==> config.mk <==
export PLATFORM = asap7
export DESIGN_NAME = clk_div_gen
export DESIGN_NICKNAME = d
export VERILOG_FILES = /design/src/rtl/clk_div_gen.sv
export SDC_FILE = /design/constraint.sdc
export NUM_CORES = 1
export LEC_CHECK = 0
export ABC_CLOCK_PERIOD_IN_PS = 650
export BUFFER_PORTS_ARGS = -buffer_cell BUFx2_ASAP7_75t_R
export CORE_UTILIZATION = 40
export CORNER = TC
export CTS_CLUSTER_SIZE = 20
export DETAILED_ROUTE_END_ITERATION = 12
export PLACE_DENSITY = 0.61
export SETUP_SLACK_MARGIN = 2.0
export SYNTH_ARGS = -nofsm -noshare
export SYNTH_HDL_FRONTEND = slang
export SYNTH_SLANG_ARGS = --single-unit
==> constraint.sdc <==
# times in ps, capacitances in fF
create_clock -name clk -period 650 [get_ports clk]
set_input_delay 65 -clock clk [delete_from_list [all_inputs] [get_ports clk]]
set_output_delay 65 -clock clk [all_outputs]
set_load 1 [all_outputs]
==> src/rtl/clk_div_gen.sv <==
// Game-speed clock divider: square wave plus rise tick, power-of-two rates, run/pause/single-step.
// Optional tick counter output enabled by defining CLK_DIV_GEN_TICK_CNT_EN.
module clk_div_gen #(
    parameter int CNT_W     = 32,
    parameter int BASE_HALF = 12500,
    parameter int RATE_W    = 2
) (
    input  logic              clk,
    input  logic              rst_n,
    input  logic              en,
    input  logic              step,
    input  logic [RATE_W-1:0] rate_sel,
`ifdef CLK_DIV_GEN_TICK_CNT_EN
    output logic [15:0]       tick_cnt,
`endif
    output logic              clk_game,
    output logic              tick,
    output logic [RATE_W-1:0] rate_cur,
    output logic              running
);

    localparam int MAX_SH  = (1 << RATE_W) - 1;
    localparam int SH_ROOM = (CNT_W > MAX_SH) ? (CNT_W - MAX_SH) : 0;
    localparam logic [CNT_W-1:0] BASE_W = CNT_W'(BASE_HALF);

    // The slowest half-period must still fit the counter.
    generate
        if (BASE_HALF < 1 || SH_ROOM == 0 || (longint'(BASE_HALF) >> SH_ROOM) != 0) begin : g_bad_cfg
            $error("clk_div_gen: BASE_HALF out of range for CNT_W/RATE_W");
        end
    endgenerate

    typedef enum logic [1:0] {PAUSED, RUNNING, STEPPING} state_t;

    state_t            state_q, state_d;
    logic [CNT_W-1:0]  cnt_q, cnt_d;
    logic              clk_game_q, clk_game_d;
    logic              tick_q, tick_d;
    logic [RATE_W-1:0] rate_cur_q, rate_cur_d;
    logic              running_q, running_d;
    logic              step_s_q, step_s_d;
    logic [CNT_W-1:0]  lim;
    logic              active;
    logic              boundary;

    always_comb begin
        state_d    = state_q;
        cnt_d      = cnt_q;
        clk_game_d = clk_game_q;
        tick_d     = 1'b0;
        rate_cur_d = rate_cur_q;
        step_s_d   = step_s_q;

        lim      = BASE_W << rate_cur_q;
        // A RUNNING cycle that sees en low already holds the counter.
        active   = (state_q == RUNNING && en) || (state_q == STEPPING);
        boundary = active && (cnt_q == lim - CNT_W'(1));

        if (boundary) begin
            cnt_d      = '0;
            clk_game_d = ~clk_game_q;
            tick_d     = ~clk_game_q;
            rate_cur_d = rate_sel;
        end else if (active) begin
            cnt_d = cnt_q + CNT_W'(1);
        end

        case (state_q)
            PAUSED: begin
                if (en) begin
                    state_d = RUNNING;
                end else if (step) begin
                    state_d  = STEPPING;
                    step_s_d = clk_game_q;
                end
            end
            RUNNING: begin
                if (!en) state_d = PAUSED;
            end
            STEPPING: begin
                // Second toggle brings the level back to where the step began.
                if (en) state_d = RUNNING;
                else if (boundary && (~clk_game_q == step_s_q)) state_d = PAUSED;
            end
            default: state_d = PAUSED;
        endcase

        running_d = (state_d != PAUSED);
    end

    always_ff @(posedge clk or negedge rst_n) begin
        if (!rst_n) begin
            state_q    <= PAUSED;
            cnt_q      <= '0;
            clk_game_q <= 1'b0;
            tick_q     <= 1'b0;
            rate_cur_q <= '0;
            running_q  <= 1'b0;
            step_s_q   <= 1'b0;
        end else begin
            state_q    <= state_d;
            cnt_q      <= cnt_d;
            clk_game_q <= clk_game_d;
            tick_q     <= tick_d;
            rate_cur_q <= rate_cur_d;
            running_q  <= running_d;
            step_s_q   <= step_s_d;
        end
    end

    assign clk_game = clk_game_q;
    assign tick     = tick_q;
    assign rate_cur = rate_cur_q;
    assign running  = running_q;

`ifdef CLK_DIV_GEN_TICK_CNT_EN
    logic [15:0] tick_cnt_q, tick_cnt_d;

    always_comb begin
        tick_cnt_d = tick_cnt_q + {15'd0, tick_q};
    end

    always_ff @(posedge clk or negedge rst_n) begin
        if (!rst_n) tick_cnt_q <= '0;
        else        tick_cnt_q <= tick_cnt_d;
    end

    assign tick_cnt = tick_cnt_q;
`endif

endmodule

==> metrics.log, run 1 <==
[metrics] post-synthesis instance area: 33.02 sq um
[metrics] setup violators final: 0
[metrics] global-route wire length before repair: 900 um
[metrics] buffer count from post-CTS setup fixing: 0
[metrics] gpl congestion: 0.5200
[metrics] count of routing violations after the opening detailed-route iteration: 54
[metrics] average wire per cell in the routed design: approximately 1.6 um
[metrics] count of cell types in the netlist: 30
[metrics] worst clock skew: 7.038 ps
[metrics] final cell area excluding filler cells: 37.43 sq um
[metrics] total of cells resized after clock tree synthesis: 0
[metrics] Die Height: 11.09 um
[metrics] count of nets left with antenna violations after detail routing: 0
[metrics] final total negative setup slack: 0 ps
[metrics] library cell used as clock root buffer: BUFx2_ASAP7_75t_R
[metrics] growth of design area from synthesis to finish: 13.33%
[metrics] leakage dissipation: 26.25 nW
[metrics] Die Area: 122.9 sq um
[metrics] number of global-route vias before repair: 1,899
[metrics] average vias per placed instance: 6.345
[metrics] ys async rst share: 100.0%
[metrics] Final Max Slew Viols: 0
[metrics] GR M3 Demand/Resource: 11.45%
[metrics] effective utilization at floorplan: 41.10%
[metrics] result of the run: finished, final reports clean
[metrics] vias after detailed routing: ~2,100
[metrics] overall fraction of global-route tracks in use: 5.649%
[metrics] Post-layout nets: 267
[metrics] total overflow reported by the global router: 0
[metrics] grt peak-use layer: M2
[metrics] most area-consuming cells after synthesis: DFFASRHQNx1_ASAP7_75t_R (46%), XOR2x2_ASAP7_75t_R (8.3%), OR3x1_ASAP7_75t_R (4.2%)
[metrics] total CTS buffers: 5
[metrics] M4 Track Usage GR: roughly 1.3%
[metrics] flop and latch count out of synthesis: 40
[metrics] Max-Cap Viols: 0
[metrics] Die X-Extent: 11.09 um
[metrics] post-place instance area: 36.70 sq um
[metrics] fraction of final layout cells sized beyond drive strength 1: 28.24%
[metrics] M2 Usage GRT: 13.00%
[metrics] Row Count: 33
[metrics] library cell with the largest summed area after synthesis: DFFASRHQNx1_ASAP7_75t_R
[metrics] number of buffers inserted by hold repair at cts: 0
[metrics] setup repair after global routing missed its margin: false
[metrics] CTS H-Tree Depth: 2
[metrics] gate count of the mapped netlist: 213
[metrics] clock insertion delay at the later pin of the skew report: between 50 and 60 ps
[metrics] maximum net fanout on the critical path: 15
[metrics] number of warnings issued by yosys: 1
[metrics] final hold violation count: 0
[metrics] type of the worst min-delay path: input pin to flip-flop
[metrics] DPL Wire Length: 392 um
[metrics] CTS tree: done
[metrics] most used flip-flop cell after synthesis: DFFASRHQNx1_ASAP7_75t_R
[metrics] highest ir drop seen on vdd: 0.001467 V
[metrics] router iterations before antenna repair: 2
[metrics] start-to-end type of the worst setup path: flip-flop to flip-flop
[metrics] setup slack on the worst flop-to-flop path: roughly 230 ps
[metrics] mean post-synth cell area: ~0.16 sq um
[metrics] post-route clock period utilization: 64.12%
[metrics] post-route DRC violation count: 0
[metrics] total power density per cell area: 3791 mW/mm^2
[metrics] Slew HR: 46.15%
[metrics] Diodes inserted: 0
[metrics] PortBufs: 10
[metrics] Reg clk slew, reported paths: roughly 43 ps
[metrics] fraction of the yosys area taken by sequential cells: 45.92%
[metrics] CP required: 688 ps
[metrics] top achievable clock speed: roughly 2400 MHz
[metrics] Critical Path Source Type: flip-flop
[metrics] CTS max path bufs: 2
[metrics] maximum number of pins on one net before global-route repair: ~40
[metrics] Ports: 11
[metrics] cell with the most instances after synthesis: DFFASRHQNx1_ASAP7_75t_R
[metrics] arrival time reported for the critical path endpoint: 455 ps
[metrics] area fraction of the dominant cell type after synthesis: 45.92%
[metrics] Routed Wire Length: ~530 um
[metrics] Tightest Pin Transition: 172.3 ps
[metrics] shortest period the worst path allows: between 400 and 500 ps
[metrics] Std-Cell Core Area: approximately 80 sq um
[metrics] clock sink count: 40
[metrics] type of element capturing the critical path: flip-flop
[metrics] Commonest cells post-synth: DFFASRHQNx1_ASAP7_75t_R (40), XOR2x2_ASAP7_75t_R (17), OR3x1_ASAP7_75t_R (16), AND3x1_ASAP7_75t_R (14), INVx1_ASAP7_75t_R (14)
## critical path, stage by stage, from the launching register on
cell	delay (ps)
DFFASRHQNx1_ASAP7_75t_R	93
OR4x1_ASAP7_75t_R	45
OR3x1_ASAP7_75t_R	30
AO21x1_ASAP7_75t_R	60
OR4x1_ASAP7_75t_R	80
OR5x1_ASAP7_75t_R	56
XOR2x2_ASAP7_75t_R	35
## layout by cell type (no fill, tap or decap), types with 2 or more instances in the layout
cell type | Yosys | routed
AND3x1_ASAP7_75t_R | 14 | 14
OAI21x1_ASAP7_75t_R | 10 | 10
NAND2x1_ASAP7_75t_R | 12 | 12
OA21x2_ASAP7_75t_R | 5 | 5
XOR2x2_ASAP7_75t_R | 17 | 17
INVx2_ASAP7_75t_R | 2 | 2
OR5x1_ASAP7_75t_R | 7 | 7
OR4x1_ASAP7_75t_R | 8 | 8
OA211x2_ASAP7_75t_R | 4 | 4
TIEHIx1_ASAP7_75t_R | 1 | 40
NOR2x1_ASAP7_75t_R | 5 | 5
OR3x1_ASAP7_75t_R | 16 | 16
BUFx2_ASAP7_75t_R | 5 | 15
INVx1_ASAP7_75t_R | 14 | 14
AO21x1_ASAP7_75t_R | 7 | 7
OR2x2_ASAP7_75t_R | 7 | 7
AND2x2_ASAP7_75t_R | 10 | 10
XNOR2x2_ASAP7_75t_R | 8 | 8
DFFASRHQNx1_ASAP7_75t_R | 40 | 40
AND4x1_ASAP7_75t_R | 8 | 8
AOI211x1_ASAP7_75t_R | 3 | 3
## through the flow
stage	instances	util, %	setup WS (ps)	hold WS [ps]	power, mW
floorplan	252	-	295.8	43.84	0.09893
global placement	320	45.67	243.1	72.80	0.1023
detailed placement	320	45.67	239.2	73.39	0.1024
CTS	328	46.58	232.3	21.09	0.1423
global route	328	46.58	220.6	18.34	0.1469
finish	328	46.58	233.2	21.90	0.1419
## flip-flops by register name, summed over array words and instances, names as in the netlist
register  flops
step_s_q      1
tick          1
cnt_q        32
state_q       2
rate_cur      2
clk_game      1
running       1
## routing by layer
layer	share of wire [%]	wire (um)
M2	41	219
M3	51	274
M4	5.3	28
M5	2.1	11
M6	0	0
M7	0	0
## logic make-up after synthesis
kind of cell	after synthesis	synth area share (%)
and+or+nand+nor	88	24.72
DFF	40	45.92
buffers and inverters	24	4.283
other	1	0.1325
AOI/OAI and AO/OA	34	12.41
adders and majority gates	1	0.3974
xor gates and xnor gates	25	12.14
## where the power goes
group	leakage [nW]	total [mW]	internal, mW	switching, mW
combinational	19.4	0.0355	0.0199	0.0156
sequential	6.05	0.0652	0.0552	0.00999
clock	0.827	0.0411	0.0157	0.0254
total	26.2	0.142	0.0909	0.0510
## final cells by class
type                    count  area, sq um
fillers                   419        42.92
multi-input cells         148        16.40
flip-flops and latches     40        15.16
well taps                  66        1.925
tie cells                  40        1.750
repair buffers             10       0.7290
inverters                  16       0.7290
clock buffers               6       0.5686
clock inverters             2       0.1604
## final timing paths
path,startpoint,endpoint,cells after the start
max,cnt_q[3],cnt_q[27],6
min,en,state_q[0],2
max reg2reg,cnt_q[3],cnt_q[27],6
min reg2reg,cnt_q[1],cnt_q[1],1
max in group asynchronous,rst_n,cnt_q[11],1
min in group asynchronous,rst_n,cnt_q[23],1
Power figures use the tool's default switching activity.
==> run 2, diff against run 1 <==
- ABC_CLOCK_PERIOD_IN_PS: 650 -> 390
- clock period: 650 -> 390 ps (I/O delays scaled with it)
==> metrics.log, run 2 (synthesis gave the netlist of run 1 again) <==
[metrics] Critical Path Source Type: flip-flop
[metrics] post-place instance area: 37.92 sq um (+3.3%)
[metrics] setup slack on the worst flop-to-flop path: 32 ps (-201 ps)
[metrics] commonest non-fill, non-tap cells in the layout: DFFASRHQNx1_ASAP7_75t_R (40), TIEHIx1_ASAP7_75t_R (40), BUFx2_ASAP7_75t_R (18)
[metrics] Die Area: 122.9 sq um (unchanged)
[metrics] gpl congestion: 0.5709 (+9.8%)
[metrics] worst-case hold slack: 12.55 ps (-9.344 ps)
[metrics] clock insertion delay at the later pin of the skew report: 55 ps (about the same)
[metrics] overall fraction of global-route tracks in use: 5.731% (+0.082 points)
[metrics] growth of design area from synthesis to finish: 17.70%
[metrics] Max-Cap Viols: 0 (unchanged)
[metrics] path depth of the worst reg2reg path: 5 (-1)
[metrics] part of the total power dissipated in sequential elements: 41.9% (-4.1 points)
[metrics] maximum net fanout on the critical path: 10 (-5)
[metrics] Final Max Slew Viols: 0 (unchanged)
[metrics] count of routing violations after the opening detailed-route iteration: 65 (+20%)
[metrics] start-to-end type of the worst setup path: flip-flop to flip-flop
[metrics] post-route clock period utilization: 91.70% (+28 points)
[metrics] clock sink count: 40 (unchanged)
[metrics] post-route DRC violation count: 0 (unchanged)
[metrics] leakage dissipation: 29.16 nW (+11%)
[metrics] Reg-to-Reg End: cnt_q[27]
[metrics] arrival time reported for the critical path endpoint: 399 ps (-57 ps)
[metrics] CP required: 431 ps (-257 ps)
[metrics] final hold violation count: 0 (unchanged)
[metrics] clock group share of total power: 28.3% (-0.7 points)
[metrics] total CTS buffers: 5 (unchanged)
[metrics] average vias per placed instance: 6.339 (about the same)
[metrics] internal cell power: 0.1567 mW (+72%)
[metrics] Die Height: 11.09 um (unchanged)
[metrics] Post-layout nets: 284 (+6.4%)
[metrics] global-route wire length before repair: 915 um (+1.7%)
[metrics] CTS H-Tree Depth: 2 (unchanged)
[metrics] Tightest Pin Transition: 180.4 ps (+8.044 ps)
[metrics] setup repair after global routing missed its margin: false
[metrics] Diodes inserted: 0 (unchanged)
[metrics] CTS tree: done
[metrics] endpoint of the worst hold path: running
[metrics] total overflow reported by the global router: 0 (unchanged)
[metrics] post-route core utilization: 48.38% (+1.8 points)
[metrics] final cell area excluding filler cells: 38.87 sq um (+3.9%)
[metrics] maximum number of pins on one net before global-route repair: 41 (unchanged)
[metrics] Filler Cell Count: 434 (+3.6%)
[metrics] final total negative setup slack: 0 ps (unchanged)
[metrics] type of the worst min-delay path: input pin to flip-flop
[metrics] total power density per cell area: 6260 mW/mm^2 (+65%)
[metrics] result of the run: finished, final reports clean
[metrics] Row Count: 33 (unchanged)
[metrics] Reg clk slew, reported paths: 42 ps (about the same)
[metrics] number of flip-flops under the largest register name: 32 (unchanged)
[metrics] net switching power: 0.08655 mW (+70%)
[metrics] number of global-route vias before repair: 2,002 (+5.4%)
[metrics] highest ir drop seen on vdd: 0.002086 V (+42%)
[metrics] effective utilization at floorplan: 41.10% (unchanged)
[metrics] hold_sp: step
[metrics] switching fraction of total power: 35.57% (-0.36 points)
[metrics] vias after detailed routing: 2,187 (+5.1%)
[metrics] startpoint of the most critical register-to-register path: cnt_q[8]
[metrics] shortest period the worst path allows: 357.6 ps (-59.18 ps)
[metrics] library cell used as clock root buffer: BUFx2_ASAP7_75t_R
[metrics] Std-Cell Core Area: 80.35 sq um (unchanged)
[metrics] Routed Wire Length: 552 um (+3.6%)
[metrics] CTS max path bufs: 2 (unchanged)
[metrics] setup violators final: 0 (unchanged)
[metrics] worst clock skew: 6.987 ps (-0.05146 ps)
[metrics] router iterations before antenna repair: 3 (+1)
[metrics] Slew HR: 43.64% (-2.5 points)
[metrics] top achievable clock speed: 2796 MHz (+17%)
[metrics] Die X-Extent: 11.09 um (unchanged)
[metrics] type of element capturing the critical path: flip-flop
[metrics] Overall Power: 0.2433 mW (+72%)
[metrics] DPL Wire Length: 402.2 um (+2.6%)
[metrics] Inst Count DP: 334 (+4.4%)
[metrics] Final Worst Setup Slack: 32.39 ps (-200.8 ps)
[metrics] PortBufs: 10 (unchanged)
[metrics] fraction of final layout cells sized beyond drive strength 1: 32.62% (+4.4 points)
[metrics] hold-critical path depth: 4 (+2)
[metrics] average wire per cell in the routed design: 1.600 um (-1.5%)
[metrics] count of nets left with antenna violations after detail routing: 0 (unchanged)
[metrics] worst slack at placement: 37.61 ps (-201.6 ps)
[metrics] Reg with most FFs: cnt_q
[metrics] Comb power frac: 29.8% (+4.8 points)
[metrics] Ports: 11 (unchanged)
[metrics] non-filler instance count after layout: 345 (+5.2%)
[metrics] total of cells resized after clock tree synthesis: 0 (unchanged)
run 2: critical path, stage by stage (launching register included):
cell                     delay [ps]
DFFASRHQNx1_ASAP7_75t_R          67
OR3x1_ASAP7_75t_R                46
OR5x1_ASAP7_75t_R                67
OR4x1_ASAP7_75t_R                71
OR5x1_ASAP7_75t_R                57
XOR2x2_ASAP7_75t_R               35
run 2: layer usage:
metal	wire length (um)	track usage, %	up-vias
M1	-	-	836
M2	232	13.52	1267
M3	280	11.42	71
M4	27	1.347	13
M5	11	1.638	0
M6	0	0	0
M7	0	0	-
run 2: area by class of cell:
class	count	area, sq um	share of cell area, %
Multi-Input combinational cell	148	16.40	42.20
Tap cell	66	1.925	4.951
Clock inverter	2	0.1604	0.4126
Timing Repair Buffer	27	2.172	5.589
Tie cell	40	1.750	4.501
Inverter	16	0.7290	1.875
Sequential cell	40	15.16	39.01
Clock buffer	6	0.5686	1.463
run 2: how the worst max path moves through the flow:
stage          slack (ps)        end  depth (start not counted)      from
2_1_floorplan          36  cnt_q[27]                          6  cnt_q[9]
3_3_place_gp           41  cnt_q[31]                          5  cnt_q[8]
3_5_place_dp           38  cnt_q[27]                          5  cnt_q[8]
4_1_cts                33  cnt_q[27]                          5  cnt_q[8]
5_1_grt                25  cnt_q[27]                          5  cnt_q[8]
6_report               32  cnt_q[27]                          5  cnt_q[8]
run 2: power by group through the flow:
stage / logic (mW) / registers, mW / clock network [mW]
5_1_grt: 0.0758 / 0.103 / 0.0740
4_1_cts: 0.0724 / 0.102 / 0.0701
6_report: 0.0725 / 0.102 / 0.0689
3_3_place_gp: 0.0714 / 0.105 / 0
2_1_floorplan: 0.0614 / 0.103 / 0
3_5_place_dp: 0.0716 / 0.105 / 0
run 2: repair_timing:
| item | CTS | global route |
|---|---|---|
| setup endpoints to repair | 0 | 0 |
| hold buffers | 3 | 0 |
| setup buffers | 0 | 0 |
| endpoints found under the hold margin | 3 | 0 |
==> run 3, diff against run 2 <==
- CORE_ASPECT_RATIO: default -> 1.1
==> metrics.log, run 3 (synthesis gave the netlist of run 1 again) <==
[metrics] result of the run: finished, final reports clean
[metrics] post-route clock period utilization: 93.31% (+1.6 points)
[metrics] Multi-input gate area: 16.40 sq um (unchanged)
[metrics] worst setup path start: rate_cur[0]
[metrics] worst slack at placement: 29.55 ps (-8.058 ps)
[metrics] Diodes inserted: 0 (unchanged)
[metrics] type of element capturing the critical path: flip-flop
[metrics] leakage dissipation: 28.90 nW (-0.89%)
[metrics] non-filler instance count after layout: 344 (-0.29%)
[metrics] GR M3 Demand/Resource: 11.31% (-0.12 points)
[metrics] count of routing violations after the opening detailed-route iteration: 39 (-40%)
[metrics] fraction of final layout cells sized beyond drive strength 1: 31.88% (-0.73 points)
[metrics] worst clock skew: 6.595 ps (-0.3912 ps)
[metrics] global-route wire length before repair: 893 um (-2.4%)
[metrics] Inst Count DP: 333 (-0.30%)
[metrics] Max-Cap Viols: 0 (unchanged)
[metrics] router iterations before antenna repair: 3 (unchanged)
[metrics] library cell used as clock root buffer: BUFx2_ASAP7_75t_R
[metrics] count of nets left with antenna violations after detail routing: 0 (unchanged)
[metrics] post-route DRC violation count: 0 (unchanged)
[metrics] Die Height: 11.53 um (+4.0%)
[metrics] CTS tree: done
[metrics] start-to-end type of the worst setup path: flip-flop to flip-flop
[metrics] CTS max path bufs: 2 (unchanged)
[metrics] Slew HR: 41.95% (-1.7 points)
[metrics] Routed Wire Length: 538 um (-2.5%)
[metrics] Die Area: 122.9 sq um (about the same)
[metrics] PortBufs: 10 (unchanged)
[metrics] DPL Wire Length: 400.9 um (-0.32%)
[metrics] Ports: 11 (unchanged)
[metrics] worst-case hold slack: 7.274 ps (-5.280 ps)
[metrics] maximum net fanout on the critical path: 17 (+7)
[metrics] final total negative setup slack: 0 ps (unchanged)
[metrics] type of the worst min-delay path: input pin to asynchronous set/reset pin
[metrics] Filler Cell Count: 409 (-5.8%)
[metrics] final hold violation count: 0 (unchanged)
[metrics] clock sink count: 40 (unchanged)
[metrics] average vias per placed instance: 6.189 (-2.4%)
[metrics] Die X-Extent: 10.66 um (-3.8%)
[metrics] buffer count from post-CTS setup fixing: 0 (unchanged)
[metrics] M4 Track Usage GR: 1.238% (-0.11 points)
[metrics] Std-Cell Core Area: 78.82 sq um (-1.9%)
[metrics] grt peak-use layer: M2
[metrics] clock insertion delay at the later pin of the skew report: 55 ps (about the same)
[metrics] CP required: 426 ps (-5 ps)
[metrics] growth of design area from synthesis to finish: 17.75% (about the same)
[metrics] top achievable clock speed: 2748 MHz (-1.7%)
[metrics] CTS H-Tree Depth: 2 (unchanged)
[metrics] gpl congestion: 0.5392 (-5.6%)
[metrics] total of cells resized after clock tree synthesis: 0 (unchanged)
[metrics] setup repair after global routing missed its margin: false
[metrics] Critical Path Source Type: flip-flop
[metrics] highest ir drop seen on vdd: 0.001655 V (-21%)
[metrics] effective utilization at floorplan: 41.90% (+0.80 points)
[metrics] total overflow reported by the global router: 0 (unchanged)
[metrics] number of global-route vias before repair: 1,909 (-4.6%)
[metrics] maximum number of pins on one net before global-route repair: 41 (unchanged)
[metrics] arrival time reported for the critical path endpoint: 399 ps (about the same)
[metrics] Reg with most FFs: cnt_q
[metrics] final cell area excluding filler cells: 38.88 sq um (about the same)
[metrics] total CTS buffers: 5 (unchanged)
[metrics] commonest non-fill, non-tap cells in the layout: DFFASRHQNx1_ASAP7_75t_R (40), TIEHIx1_ASAP7_75t_R (40), BUFx2_ASAP7_75t_R (18)
[metrics] Final Worst Setup Slack: 26.07 ps (-6.317 ps)
[metrics] Tightest Pin Transition: 185.7 ps (+5.380 ps)
[metrics] M3 wire len: 274 um (-2.1%)
[metrics] Final Max Slew Viols: 0 (unchanged)
[metrics] post-route core utilization: 49.33% (+0.96 points)
[metrics] number of flip-flops under the largest register name: 32 (unchanged)
[metrics] M2 Usage GRT: 12.95% (-0.57 points)
[metrics] post-route M2 wirelength: 224 um (-3.4%)
[metrics] overall fraction of global-route tracks in use: 5.615% (-0.12 points)
[metrics] average wire per cell in the routed design: 1.564 um (-2.3%)
[metrics] setup violators final: 0 (unchanged)
[metrics] Overall Power: 0.2561 mW (+5.3%)
[metrics] Reg clk slew, reported paths: 37 ps (-5 ps)
[metrics] M4 wire len: 24 um (-11%)
[metrics] total power density per cell area: 6587 mW/mm^2 (+5.2%)
[metrics] number of buffers inserted by hold repair at cts: 3 (unchanged)
[metrics] Row Count: 34 (+3.0%)
[metrics] Reg area: 15.16 sq um (unchanged)
[metrics] vias after detailed routing: 2,129 (-2.7%)
[metrics] post-place instance area: 37.72 sq um (-0.54%)
[metrics] startpoint of the most critical register-to-register path: rate_cur[0]
[metrics] Post-layout nets: 281 (-1.1%)
[metrics] shortest period the worst path allows: 363.9 ps (+6.318 ps)
## run 3: changes by cell type in the layout (fill, tap and decap cells not counted)
cell / previous run / this run
INVx4_ASAP7_75t_R: 1 / 0
BUFx10_ASAP7_75t_R: 1 / 2
BUFx3_ASAP7_75t_R: 14 / 11
INVx3_ASAP7_75t_R: 1 / 0
BUFx8_ASAP7_75t_R: 0 / 1
## run 3: worst paths after layout
check / to / slack, ps / depth (start not counted)
setup / recovery: cnt_q[12] / 26 / 6
hold / removal: cnt_q[23] / 7 / 1
setup reg to reg: cnt_q[12] / 26 / 6
hold reg to reg: cnt_q[1] / 71 / 1
max in group asynchronous: cnt_q[21] / 338 / 1
min in group clk: running / 13 / 4
## run 3: per-layer routing
metal | share of wire [%] | vias up
M1 | - | 830
M4 | 4.5 | 12
M6 | 0 | 0
M2 | 42 | 1218
M3 | 51 | 69
M7 | 0 | -
M5 | 2.6 | 0
## run 3: final cells by class
| type | instances | share of cell area (%) |
|---|---|---|
| sequential | 40 | 39.00 |
| timing repair buffer | 24 | 4.912 |
| clock buffer | 8 | 2.437 |
| tap | 68 | 5.099 |
| tie | 40 | 4.499 |
| multi-input combinational | 148 | 42.18 |
| inverter | 16 | 1.875 |
## run 3: critical path: stages (launching register included)
cell                     delay [ps]
DFFASRHQNx1_ASAP7_75t_R          98
XNOR2x2_ASAP7_75t_R              50
AND2x2_ASAP7_75t_R               22
OAI21x1_ASAP7_75t_R              16
AOI211x1_ASAP7_75t_R             35
NAND2x1_ASAP7_75t_R              77
AND3x1_ASAP7_75t_R               44
## run 3: where the power goes
part / internal (mW) / switching [mW] / total [mW]
Sequential: 0.0921 / 0.0102 / 0.102
Clock: 0.0430 / 0.0392 / 0.0822
Combinational: 0.0385 / 0.0330 / 0.0716
